`config.mk`:
```
export PLATFORM = ihp-sg13g2
export DESIGN_NAME = freq_meter
export DESIGN_NICKNAME = d
export VERILOG_FILES = /design/src/rtl/freq_meter_pkg.sv /design/src/rtl/freq_meter_chan.sv /design/src/rtl/freq_meter.sv
export SDC_FILE = /design/constraint.sdc
export NUM_CORES = 1
export LEC_CHECK = 0
export BUFFER_PORTS_ARGS = -buffer_cell sg13g2_buf_2
export CAP_MARGIN = 25
export CORE_MARGIN = 24
export CORE_UTILIZATION = 50
export CTS_BUF_LIST = sg13g2_buf_4
export CTS_CLUSTER_SIZE = 4
export DETAILED_ROUTE_END_ITERATION = 8
export PLACE_DENSITY_LB_ADDON = 0.05
export SLEW_MARGIN = 5
export SYNTH_ARGS = -nofsm -noshare
export SYNTH_HDL_FRONTEND = slang
export SYNTH_SLANG_ARGS = --single-unit
export TNS_END_PERCENT = 1
```
`constraint.sdc`:
```
create_clock -name clk_sys -period 13.2 [get_ports clk_sys]
set_input_delay 3.96 -clock clk_sys [delete_from_list [all_inputs] [get_ports clk_sys]]
set_output_delay 3.96 -clock clk_sys [all_outputs]
set_load 0.01 [all_outputs]
```
`src/rtl/freq_meter_pkg.sv`:
```
// Shared types, default sizes and a constant-width helper for the freq_meter block.
package freq_meter_pkg;

  typedef enum logic [0:0] {
    IDLE = 1'b0,
    MEAS = 1'b1
  } meter_state_e;

  localparam int DEF_CNT_W    = 20;
  localparam int DEF_GATE_CYC = 12000000;

  // Number of bits needed to hold the values 0..v-1.
  function automatic int clog2_f(input int v);
    int r;
    r = 0;
    for (int i = 0; i < 31; i++) begin
      if ((32'sd1 <<< i) < v) begin
        r = i + 1;
      end
    end
    return r;
  endfunction

endpackage

```
`src/rtl/freq_meter_chan.sv`:
```
// One measured channel: input synchroniser, rising-edge detect and a saturating
// window counter with its overflow flag, all in the clk_sys domain.
module freq_meter_chan
  import freq_meter_pkg::*;
#(
  parameter int CNT_W       = DEF_CNT_W,
  parameter int SYNC_STAGES = 2
) (
  input  logic             clk_sys,
  input  logic             rst,
  input  logic             sig_in,
  input  logic             clr,
  input  logic             lat,
  output logic [CNT_W-1:0] cnt_nxt,
  output logic             ovf_nxt
);

  localparam logic [CNT_W-1:0] CNT_MAX  = {CNT_W{1'b1}};
  localparam logic [CNT_W-1:0] CNT_ONE  = {{(CNT_W-1){1'b0}}, 1'b1};
  localparam logic [CNT_W-1:0] CNT_ZERO = {CNT_W{1'b0}};

  logic [SYNC_STAGES-1:0] sync_q, sync_d;
  logic                   prev_q, prev_d;
  logic [CNT_W-1:0]       cnt_q, cnt_d;
  logic                   ovf_q, ovf_d;
  logic                   edge_s;

  // cnt_nxt/ovf_nxt include this cycle's edge so a latch never loses it.
  always_comb begin
    sync_d  = {sync_q[SYNC_STAGES-2:0], sig_in};
    prev_d  = sync_q[SYNC_STAGES-1];
    edge_s  = sync_q[SYNC_STAGES-1] & ~prev_q;
    cnt_nxt = cnt_q;
    ovf_nxt = ovf_q;
    if (edge_s && (cnt_q == CNT_MAX)) begin
      ovf_nxt = 1'b1;
    end else if (edge_s) begin
      cnt_nxt = cnt_q + CNT_ONE;
    end else begin
      cnt_nxt = cnt_q;
    end
    if (clr || lat) begin
      cnt_d = CNT_ZERO;
      ovf_d = 1'b0;
    end else begin
      cnt_d = cnt_nxt;
      ovf_d = ovf_nxt;
    end
  end

  // Channel state registers.
  always_ff @(posedge clk_sys or posedge rst) begin
    if (rst) begin
      sync_q <= {SYNC_STAGES{1'b0}};
      prev_q <= 1'b0;
      cnt_q  <= CNT_ZERO;
      ovf_q  <= 1'b0;
    end else begin
      sync_q <= sync_d;
      prev_q <= prev_d;
      cnt_q  <= cnt_d;
      ovf_q  <= ovf_d;
    end
  end

endmodule

```
`src/rtl/freq_meter.sv`:
```
// Multi-channel gate-window frequency meter. Defining FREQ_METER_ERR_EN adds the
// err_flat port carrying signed (count - NOMINAL_CNT) per channel.
module freq_meter
  import freq_meter_pkg::*;
#(
  parameter int NCH         = 4,
  parameter int CNT_W       = DEF_CNT_W,
  parameter int GATE_CYC    = DEF_GATE_CYC,
  parameter int SYNC_STAGES = 2,
  parameter int NOMINAL_CNT = 0
) (
  input  logic                 clk_sys,
  input  logic                 rst,
  input  logic [NCH-1:0]       sig_in,
  input  logic                 run,
  output logic [NCH*CNT_W-1:0] freq_flat,
  output logic [NCH-1:0]       ovf,
  output logic                 valid,
  output logic                 busy
`ifdef FREQ_METER_ERR_EN
  ,
  output logic [NCH*(CNT_W+1)-1:0] err_flat
`endif
);

  localparam int             GW        = clog2_f(GATE_CYC);
  localparam logic [GW-1:0]  GATE_LAST = GW'(GATE_CYC - 1);
  localparam logic [GW-1:0]  GATE_ONE  = {{(GW-1){1'b0}}, 1'b1};
  localparam logic [GW-1:0]  GATE_ZERO = {GW{1'b0}};

  meter_state_e         state_q, state_d;
  logic [GW-1:0]        gate_q, gate_d;
  logic [NCH*CNT_W-1:0] freq_q, freq_d;
  logic [NCH-1:0]       ovf_q, ovf_d;
  logic                 valid_q, valid_d;
  logic                 busy_q, busy_d;
  logic                 clr_s, lat_s;
  logic [NCH*CNT_W-1:0] cnt_nxt_flat;
  logic [NCH-1:0]       ovf_nxt_vec;

  for (genvar i = 0; i < NCH; i++) begin : g_chan
    freq_meter_chan #(
      .CNT_W      (CNT_W),
      .SYNC_STAGES(SYNC_STAGES)
    ) u_chan (
      .clk_sys(clk_sys),
      .rst    (rst),
      .sig_in (sig_in[i]),
      .clr    (clr_s),
      .lat    (lat_s),
      .cnt_nxt(cnt_nxt_flat[i*CNT_W +: CNT_W]),
      .ovf_nxt(ovf_nxt_vec[i])
    );
  end

  // Gate FSM; terminal count wins over a same-cycle run drop so the window still publishes.
  always_comb begin
    state_d = state_q;
    gate_d  = gate_q;
    freq_d  = freq_q;
    ovf_d   = ovf_q;
    valid_d = 1'b0;
    clr_s   = 1'b0;
    lat_s   = 1'b0;
    case (state_q)
      IDLE: begin
        gate_d = GATE_ZERO;
        clr_s  = 1'b1;
        if (run) begin
          state_d = MEAS;
        end else begin
          state_d = IDLE;
        end
      end
      MEAS: begin
        if (gate_q == GATE_LAST) begin
          lat_s   = 1'b1;
          valid_d = 1'b1;
          gate_d  = GATE_ZERO;
          freq_d  = cnt_nxt_flat;
          ovf_d   = ovf_nxt_vec;
          state_d = run ? MEAS : IDLE;
        end else if (!run) begin
          clr_s   = 1'b1;
          gate_d  = GATE_ZERO;
          state_d = IDLE;
        end else begin
          gate_d  = gate_q + GATE_ONE;
        end
      end
      default: begin
        clr_s   = 1'b1;
        gate_d  = GATE_ZERO;
        state_d = IDLE;
      end
    endcase
    busy_d = (state_d == MEAS);
  end

  // FSM, gate counter and published result registers.
  always_ff @(posedge clk_sys or posedge rst) begin
    if (rst) begin
      state_q <= IDLE;
      gate_q  <= GATE_ZERO;
      freq_q  <= {(NCH*CNT_W){1'b0}};
      ovf_q   <= {NCH{1'b0}};
      valid_q <= 1'b0;
      busy_q  <= 1'b0;
    end else begin
      state_q <= state_d;
      gate_q  <= gate_d;
      freq_q  <= freq_d;
      ovf_q   <= ovf_d;
      valid_q <= valid_d;
      busy_q  <= busy_d;
    end
  end

  assign freq_flat = freq_q;
  assign ovf       = ovf_q;
  assign valid     = valid_q;
  assign busy      = busy_q;

`ifdef FREQ_METER_ERR_EN
  localparam logic [CNT_W:0] NOM_VAL = (CNT_W+1)'(NOMINAL_CNT);

  logic [NCH*(CNT_W+1)-1:0] err_q, err_d;

  // A saturated count is already all-ones, so the overflow case falls out of the subtraction.
  always_comb begin
    err_d = err_q;
    if (lat_s) begin
      for (int i = 0; i < NCH; i++) begin
        err_d[i*(CNT_W+1) +: (CNT_W+1)] = {1'b0, cnt_nxt_flat[i*CNT_W +: CNT_W]} - NOM_VAL;
      end
    end else begin
      err_d = err_q;
    end
  end

  // Error result register, updated together with freq_flat.
  always_ff @(posedge clk_sys or posedge rst) begin
    if (rst) begin
      err_q <= {(NCH*(CNT_W+1)){1'b0}};
    end else begin
      err_q <= err_d;
    end
  end

  assign err_flat = err_q;
`endif

endmodule

```
==> impl_metrics.py, run 1 <==
metrics = {
    "outcome": {
        "status": "completed",
    },
    "sta": {
        "finalCritPeriodShare_pct": 39.7,
        "rsz0062_at_grt": "false",
        "max_slew_margin_pct": 75.9,
        "clock_skew_ns": 0.0105,
        "setup-violations-final": 0,
        "finalHoldViolCount": 0,
        "setup_slack_ns": 7.96,
        "drv_fanout": 0,
        "fin_crit_ns": 5.24,
        "setup_tns_ns": 0,
        "fmax_ghz": 0.191,
        "worst_pin_slew_ns": 0.604,
        "drv_slew": 0,
    },
    "clock_network": {
        "cts.path.max_buffers": 3,
        "postCtsSetupBuffers": 0,
        "clock_sinks": 206,
        "cts_root_buffer": "buf_4",
        "htreeDepth": 3,
        "numCtsBuffers": 61,
        "post_cts_resize_count": 0,
        "clk_latency_ns": 0.38,
        "clk_pin_slew_worst_paths_ns": 0.04,
        "cts_hold_repair.buffers": 0,
        "cts_tree": "built",
    },
    "synthesis": {
        "synth_most_common_cell": "dfrbpq_1",
        "yosys.area.top_type": "dfrbpq_1",
        "ys_ff_latch": 206,
        "syn_inst": 953,
        "synth_cell_type_count": 31,
        "ys_seq_area_share_pct": 58.8,
        "synth_top_area_share_pct": 58.8,
        "yosysWarnings": 1,
        "ys.flop_type": "dfrbpq_1",
        "synthesis.area_mm2": 0.0172,
        "syn_nets": 960,
        "synthTopCellsByCount": "dfrbpq_1, nor2_1, nand2_1, a21oi_1, o21ai_1",
        "synth_area_per_cell_um2": 18.0,
        "synth_area_leaders": "dfrbpq_1, nor2_1, a21oi_1",
    },
    "placed_design": {
        "gp_congestion": 0.499,
        "port_buffers": 92,
        "dp.cells": 1057,
        "dpl.hpwl_um": 22900,
        "dp_slack_ns": 7.56,
    },
    "worst_hold_path": {
        "hp-start": "g_chan[3].u_chan.sync_q[0]$_DFF_PP0_",
        "hp-class": "reg2reg",
    },
    "floorplanning": {
        "start_util_pct": 51.1,
        "die_height_um": 233,
        "die_area_mm2": 0.0544,
        "n_tap_cell": 0,
        "ios": 93,
        "fp.dieW_um": 233,
        "core_area_mm2": 0.0336,
        "fp-row-count": 48,
    },
    "power_and_ir_drop": {
        "p_per_area_mw_per_mm2": 63.2,
        "peakVddDrop_mv": 0.858,
        "leakagePower_nw": 1000,
    },
    "worst_setup_path": {
        "cp_common_cell": "buf_1",
        "crit_family": "buffers and inverters",
        "arrival_ns": 5.43,
        "worstPathRequired_ns": 13.40,
        "max_stage_delay_ns": 0.24,
        "criticalPathCategory": "in2async",
        "worst-path-max-fanout": 8,
        "crit_chain": "buf_2 > inv_1 > buf_1 > buf_1 > buf_1 > buf_1 > buf_1 > buf_1",
        "end_kind": "asynchronous set/reset pin",
        "crit_slowest_cell": "buf_1",
        "startpoint": "rst",
        "timing.rr.start": "gate_q[0]$_DFF_PP0_",
        "crit_buf_inv": 8,
        "cp-start-kind": "input pin",
    },
    "global_routing": {
        "grt_pass1_wl_um": 48200,
        "grt_use_total_pct": 7.39,
        "grt_pass1_vias": 7384,
        "antenna_found_initial": 0,
        "overflow": 0,
        "grt_start_max_net_pins": 9,
    },
    "final_layout": {
        "fillers": 1830,
        "layout.cells.non_filler": 1123,
        "utilization_pct": 56.3,
        "layout-drive-gt1-share_pct": 14.9,
        "antenna_cells": 0,
        "regArea_mm2": 0.0101,
        "fin_nets": 1127,
        "area_delta_synth_final_pct": 10.2,
        "multi_input_area_mm2": 0.00627,
    },
    "run": {
        "cap_violations": 0,
    },
    "drt": {
        "route.metal3.wl_um": 13600,
        "ant_nets": 0,
        "drc": 0,
        "vias": 6876,
        "wl_metal2_um": 16200,
        "wl_metal4_um": 156,
        "post_drt_wl_per_cell_um": 26.7,
        "vias_per_cell": 6.12,
        "dr.pass1.iters": 4,
        "totalWireLength_um": 29900,
        "drt_iter0_drc": 225,
    },
}
-- state kept, by name, indices dropped and copies added, names as in the netlist --
signal and count:
freq_flat 80, g_chan.u_chan.cnt_q 80, gate_q 24, g_chan.u_chan.sync_q 8
g_chan.u_chan.ovf_q 4, g_chan.u_chan.prev_q 4, ovf 4, busy 1
valid 1
-- layer usage --
metal   vias up  global-route usage, %  share of wire (%)
Metal3       46                   12.2                 45
Metal5        -                      0                  0
Metal1     3724                      -                  -
Metal4        0                      0               0.52
Metal2     3106                   18.0                 54
-- placed cells by master, fill, tap and decap left out, types with 12 or more instances in the layout --
cell,netlist,routed
and2_1,27,27
nor3_1,26,26
a21oi_1,65,65
dfrbpq_1,206,206
nand2_1,80,80
buf_4,2,65
xnor2_1,24,24
nor2_1,153,153
xor2_1,32,32
o21ai_1,58,58
a21o_1,12,12
buf_1,34,78
nor4_1,12,12
nand4_1,31,31
inv_1,37,37
buf_2,26,92
mux2_1,18,18
nand3_1,30,30
-- kinds of logic after synthesis --
kind of cell / synth area share [%]
xor gates and xnor gates: 4.74
DFF: 58.8
AOI/OAI and AO/OA: 7.96
muxes: 1.90
buffers and inverters: 4.70
and+or+nand+nor: 21.9
-- where the power goes --
| group | internal, mW | total [mW] | switching (mW) |
|---|---|---|---|
| clock | 0.179 | 0.333 | 0.153 |
| combinational | 0.00398 | 0.0169 | 0.0129 |
| sequential | 0.844 | 0.845 | 0.00102 |
| total | 1.03 | 1.20 | 0.166 |
-- through the flow --
stage / power [mW] / area [um2] / hold WS (ns)
2_1_floorplan: 0.873 / 17200 / 0.184
3_3_place_gp: 0.872 / 18000 / 0.184
5_1_grt: 1.23 / 18900 / 0.195
6_report: 1.20 / 18900 / 0.194
3_5_place_dp: 0.872 / 18000 / 0.186
4_1_cts: 1.20 / 18900 / 0.193
-- layout make-up --
class	count	share of cell area, %
Inverter	37	1.06
Multi-Input combinational cell	644	33.1
Sequential cell	206	53.4
Clock inverter	1	0.0384
Clock buffer	65	4.99
Timing Repair Buffer	170	7.41
-- path summary, 6_finish.rpt --
| path | slack, ns | endpoint | cells after the start |
|---|---|---|---|
| max | 7.96 | freq_flat[17]$_DFFE_PP0P_ | 8 |
| min | 0.19 | g_chan[3].u_chan.sync_q[1]$_DFF_PP0_ | 0 |
| max reg2reg | 10.98 | freq_flat[18]$_DFFE_PP0P_ | 8 |
| min reg2reg | 0.19 | g_chan[3].u_chan.sync_q[1]$_DFF_PP0_ | 0 |
| max in group clk_sys | 8.45 | g_chan[0].u_chan.cnt_q[12]$_DFF_PP0_ | 7 |
| min in group asynchronous | 3.89 | freq_flat[61]$_DFFE_PP0P_ | 2 |
Note: power is estimated with default switching activity, not from simulation.
==> run 2: changes to the inputs <==
Settings changed: ABC_AREA set to 1.
Clock period 13.2 ns to 5.3 ns, I/O delays scaled along.
==> impl_metrics.py, run 2 <==
metrics = {
    "drt": {
        "vias_per_cell": 5.65,
        "dr.pass1.iters": 4,
        "drc": 0,
        "ant_nets": 0,
        "totalWireLength_um": 27100,
        "post_drt_wl_per_cell_um": 23.3,
        "drt_iter0_drc": 217,
        "vias": 6576,
    },
    "worst_setup_path": {
        "reg2reg_depth": 15,
        "r2r-end": "freq_flat[4]$_DFFE_PP0P_",
        "startpoint": "rst",
        "max_stage_delay_ns": 0.24,
        "end_kind": "asynchronous set/reset pin",
        "cp-start-kind": "input pin",
        "criticalPathCategory": "in2async",
        "timing.rr.start": "gate_q[0]$_DFF_PP0_",
        "cp_common_cell": "buf_1",
        "crit_slowest_cell": "buf_1",
        "crit_chain": "buf_2 > inv_1 > buf_1 > buf_1 > buf_1 > buf_1 > buf_1",
        "worst-path-max-fanout": 8,
        "arrival_ns": 2.80,
        "reg2reg_slack_ns": 2.70,
        "worstPathRequired_ns": 5.49,
    },
    "sta": {
        "worst_pin_slew_ns": 0.311,
        "setup_slack_ns": 2.70,
        "finalCritPeriodShare_pct": 49.1,
        "fin_crit_ns": 2.60,
        "setup_tns_ns": 0,
        "drv_fanout": 0,
        "rsz0062_at_grt": "false",
        "max_slew_margin_pct": 87.6,
        "finalHoldViolCount": 0,
        "fmax_ghz": 0.384,
        "clock_skew_ns": 0.00948,
        "drv_slew": 0,
        "setup-violations-final": 0,
    },
    "clock_network": {
        "clk_latency_ns": 0.37,
        "cts_tree": "built",
        "cts_root_buffer": "buf_4",
        "post_cts_resize_count": 0,
        "clock_sinks": 206,
        "postCtsSetupBuffers": 0,
        "numCtsBuffers": 61,
        "htreeDepth": 3,
        "cts_hold_repair.buffers": 0,
        "clk_pin_slew_worst_paths_ns": 0.04,
        "cts.path.max_buffers": 3,
    },
    "final_layout": {
        "layout.cells.non_filler": 1163,
        "layout_commonest_cell": "dfrbpq_1",
        "layout_common_cells": "dfrbpq_1, nand2_1, nor2_1, inv_1, buf_2",
        "fin_nets": 1166,
        "utilization_pct": 57.7,
        "fillers": 1757,
        "antenna_cells": 0,
        "fin_area_mm2": 0.0186,
        "area_delta_synth_final_pct": 12.2,
        "layout-drive-gt1-share_pct": 15.8,
    },
    "floorplanning": {
        "fp.dieW_um": 230,
        "ios": 93,
        "n_tap_cell": 0,
        "die_height_um": 230,
        "fp-row-count": 47,
        "start_util_pct": 51.4,
        "core_area_mm2": 0.0323,
        "die_area_mm2": 0.0530,
    },
    "placed_design": {
        "dpl.hpwl_um": 20800,
        "port_buffers": 92,
        "dp_slack_ns": 2.28,
        "gp_congestion": 0.485,
        "placed_cell_area_mm2": 0.0177,
        "dp.cells": 1096,
    },
    "global_routing": {
        "overflow": 0,
        "antenna_found_initial": 0,
        "grt_use_total_pct": 6.94,
        "grt_pass1_vias": 7046,
        "grt_pass1_wl_um": 43600,
        "grt_start_max_net_pins": 9,
    },
    "outcome": {
        "status": "completed",
    },
    "synthesis": {
        "synthesis.area_mm2": 0.0166,
        "yosys.area.top_type": "dfrbpq_1",
        "ys_seq_area_share_pct": 60.8,
        "synthTopCellsByCount": "dfrbpq_1, nand2_1, nor2_1, inv_1, a21oi_1",
        "synth_comb_area_leader": "simple AND/OR/NAND/NOR gates",
        "syn_nets": 964,
        "synth_top_area_share_pct": 60.8,
        "synth_area_leaders": "dfrbpq_1, nand2_1, nor2_1",
        "ys_ff_latch": 206,
        "synth_area_per_cell_um2": 17.4,
        "ys.flop_type": "dfrbpq_1",
        "syn_inst": 957,
        "synth-xor-area-share_pct": 2.62,
        "synth.area.mux_share_pct": 1.75,
        "synth_cell_type_count": 32,
        "synth_compound_area_share_pct": 9.02,
        "synth_most_common_cell": "dfrbpq_1",
        "yosysWarnings": 1,
        "synth-simple-area-share_pct": 19.9,
    },
    "worst_hold_path": {
        "holdPathEnd": "g_chan[0].u_chan.sync_q[1]$_DFF_PP0_",
        "hp-start": "g_chan[0].u_chan.sync_q[0]$_DFF_PP0_",
        "hold_path_depth": 0,
        "hp-class": "reg2reg",
    },
    "run": {
        "cap_violations": 0,
    },
    "power_and_ir_drop": {
        "p_per_area_mw_per_mm2": 159,
        "leakagePower_nw": 937,
        "peakVddDrop_mv": 2.86,
    },
}
-- run 2: changes by cell type after synthesis, moves of 8 or more --
cell     change
nand2_1     +50
nor2b_1     +10
o21ai_1      +8
and2_1      -10
nand4_1     -21
a21oi_1     +18
nor2_1      -41
xor2_1      -27
and4_1      -10
buf_2       -23
inv_1       +70
-- run 2: worst max path at each step --
stage | endpoint | slack [ns] | cells after the start
floorplan | busy$_DFF_PP0_ | 0.01 | 1
global placement | freq_flat[52]$_DFFE_PP0P_ | 2.32 | 7
detailed placement | freq_flat[51]$_DFFE_PP0P_ | 2.28 | 7
CTS | freq_flat[2]$_DFFE_PP0P_ | 2.63 | 15
global route | freq_flat[2]$_DFFE_PP0P_ | 2.33 | 15
finish | freq_flat[51]$_DFFE_PP0P_ | 2.70 | 7
-- run 2: final cells by class --
class	instances	area [um2]	area share, %
inverter	109	604	3.24
clock buffer	65	943	5.06
sequential	206	10100	54.2
clock inverter	2	10.9	0.0584
timing repair buffer	177	1450	7.79
multi-input combinational	604	5530	29.7
-- run 2: cells by family after synthesis --
kind of cell | count (synthesis)
DFF | 206
and+or+nand+nor | 397
AOI/OAI and AO/OA | 161
muxes | 16
xor gates and xnor gates | 30
buffers and inverters | 147
-- run 2: stage by stage --
stage	hold slack (ns)	power (mW)
2_1_floorplan	0.184	2.17
3_3_place_gp	0.184	2.17
3_5_place_dp	0.188	2.17
4_1_cts	0.197	2.98
5_1_grt	0.193	3.06
6_report	0.195	2.97
-- run 2: critical path: cells and delay by family --
| kind | cells | cell delay (ns) |
|---|---|---|
| buffers and inverters | 7 | 1.21 |
-- run 2: report_power, final --
part	total (mW)	internal, mW	switching [mW]
logic	0.0420	0.00952	0.0324
clock network	0.821	0.447	0.374
registers	2.11	2.10	0.00224
total	2.97	2.56	0.408
-- run 2: routing by layer --
| metal | GRT usage [%] | wire [um] | vias to the layer above |
|---|---|---|---|
| Metal1 | - | - | 3670 |
| Metal2 | 16.8 | 14900 | 2882 |
| Metal3 | 11.5 | 12200 | 24 |
| Metal4 | 0 | 63 | 0 |
| Metal5 | 0 | 0 | - |
==> run 3: changes to the inputs <==
Clock period 5.3 ns to 2.47 ns, I/O delays scaled along.
==> impl_metrics.py, run 3 (synthesized netlist as in run 2, its figures left out) <==
metrics = {
    "outcome": {
        "status": "completed",
    },
    "clock_network": {
        "cts_tree": "built",
        "cts_root_buffer": "buf_4",
        "post_cts_resize_count": 0,
        "clock_sinks": 206,
        "cts_hold_repair.buffers": 0,
        "clk_latency_ns": 0.37,
        "cts.path.max_buffers": 3,
        "postCtsSetupBuffers": 0,
        "numCtsBuffers": 61,
        "clk_pin_slew_worst_paths_ns": 0.03,
        "htreeDepth": 3,
    },
    "power_and_ir_drop": {
        "p_per_area_mw_per_mm2": 341,
        "peakVddDrop_mv": 4.42,
        "leakagePower_nw": 929,
        "total_power_mw": 6.38,
    },
    "worst_setup_path": {
        "crit_slowest_cell": "nand4_1",
        "cp-start-kind": "flop",
        "max_stage_delay_ns": 0.26,
        "reg2reg_depth": 14,
        "reg2reg_slack_ns": 0.33,
        "crit_family": "simple AND/OR/NAND/NOR gates",
        "crit_buf_inv": 2,
        "worstPathRequired_ns": 2.71,
        "cp_common_cell": "nand2_1",
        "arrival_ns": 2.37,
        "r2r-end": "freq_flat[20]$_DFFE_PP0P_",
        "criticalPathCategory": "reg2reg",
        "timing.rr.start": "g_chan[1].u_chan.cnt_q[1]$_DFF_PP0_",
        "worst-path-max-fanout": 8,
        "crit_chain": "nand2_1 > nor3_2 > nand4_1 > nor3_2 > nand4_1 > nor2_2 > nand2_2 > nor2_2 > nand3_1 > buf_1 > buf_1 > nand2_1 > nand2_1 > o21ai_1",
        "end_kind": "flop",
    },
    "sta": {
        "clock_skew_ns": 0.0122,
        "worst_pin_slew_ns": 0.299,
        "max_slew_margin_pct": 88.1,
        "drv_fanout": 0,
        "finalCritPeriodShare_pct": 86.5,
        "fmax_ghz": 0.468,
        "drv_slew": 0,
        "fin_crit_ns": 2.14,
        "setup_tns_ns": 0,
        "rsz0062_at_grt": "false",
        "finalHoldViolCount": 0,
        "setup-violations-final": 0,
    },
    "final_layout": {
        "layout_commonest_cell": "dfrbpq_1",
        "layout-drive-gt1-share_pct": 16.4,
        "fin_nets": 1177,
        "antenna_cells": 0,
        "layout_common_cells": "dfrbpq_1, nand2_1, nor2_1, inv_1, buf_2",
        "fin_area_mm2": 0.0187,
        "area_delta_synth_final_pct": 12.8,
        "layout.cells.non_filler": 1173,
    },
    "global_routing": {
        "antenna_found_initial": 0,
        "grt_start_max_net_pins": 9,
        "overflow": 0,
        "grt_pass1_wl_um": 44800,
        "grt_pass1_vias": 7034,
        "grt_use_total_pct": 7.12,
    },
    "drt": {
        "post_drt_wl_per_cell_um": 23.8,
        "drc": 0,
        "vias": 6708,
        "vias_per_cell": 5.72,
        "totalWireLength_um": 27900,
        "ant_nets": 0,
        "drt_iter0_drc": 265,
        "dr.pass1.iters": 4,
    },
    "placed_design": {
        "gp_congestion": 0.487,
        "dpl.hpwl_um": 21300,
        "dp.cells": 1107,
        "placed_cell_area_mm2": 0.0178,
        "port_buffers": 92,
    },
    "worst_hold_path": {
        "hp-start": "g_chan[2].u_chan.sync_q[0]$_DFF_PP0_",
        "hold_path_depth": 0,
        "hp-class": "reg2reg",
        "holdPathEnd": "g_chan[2].u_chan.sync_q[1]$_DFF_PP0_",
    },
    "floorplanning": {
        "ios": 93,
        "fp-row-count": 47,
        "n_tap_cell": 0,
        "fp.dieW_um": 230,
        "start_util_pct": 51.4,
        "die_height_um": 230,
        "die_area_mm2": 0.0530,
        "core_area_mm2": 0.0323,
    },
    "run": {
        "cap_violations": 0,
    },
}
[run 3: cell types whose count changed in the layout (fill, tap and decap cells not counted), sizes merged]
cell  delta
inv      -1
buf     +11
[run 3: stage by stage]
stage | setup WS [ns] | utilization [%] | hold WS [ns]
6_report | 0.332 | 58.0 | 0.194
5_1_grt | 0.0412 | 58.0 | 0.201
4_1_cts | 0.319 | 58.0 | 0.195
3_5_place_dp | 0.336 | 55.0 | 0.186
3_3_place_gp | 0.419 | 55.0 | 0.185
2_1_floorplan | 0.617 | - | 0.184
[run 3: layer usage]
metal / routed length, um / vias up / track usage [%]
Metal1: - / 3684 / -
Metal4: 588 / 0 / 0
Metal5: 0 / - / 0
Metal2: 14800 / 2956 / 17.6
Metal3: 12500 / 68 / 11.6
[run 3: power by group]
part	switching [mW]	internal (mW)	total, mW
sequential	0.00473	4.51	4.52
clock	0.814	0.959	1.77
combinational	0.0719	0.0222	0.0943
[run 3: worst register-to-register path: cells and delay by family, from the launching register on]
family / cells / stage delay (ns)
AOI/OAI and AO/OA: 1 / 0.04
buffers and inverters: 2 / 0.32
DFF: 1 / 0.19
and+or+nand+nor: 11 / 1.45
[run 3: area by class of cell]
type / count / area (um2)
flip-flops and latches: 206 / 10100
clock buffers: 65 / 943
clock inverters: 1 / 7.26
repair buffers: 188 / 1550
multi-input cells: 604 / 5530
inverters: 109 / 610
fillers: 1756 / 13600
[run 3: worst max-delay path by stage]
stage	start	endpoint	cells after the start
2_1_floorplan	rst	busy$_DFF_PP0_	1
3_3_place_gp	g_chan[1].u_chan.cnt_q[1]$_DFF_PP0_	freq_flat[21]$_DFFE_PP0P_	14
3_5_place_dp	g_chan[1].u_chan.cnt_q[1]$_DFF_PP0_	ovf[1]$_DFFE_PP0P_	14
4_1_cts	g_chan[1].u_chan.cnt_q[1]$_DFF_PP0_	freq_flat[20]$_DFFE_PP0P_	14
5_1_grt	g_chan[1].u_chan.cnt_q[1]$_DFF_PP0_	ovf[1]$_DFFE_PP0P_	14
6_report	g_chan[1].u_chan.cnt_q[1]$_DFF_PP0_	freq_flat[20]$_DFFE_PP0P_	14
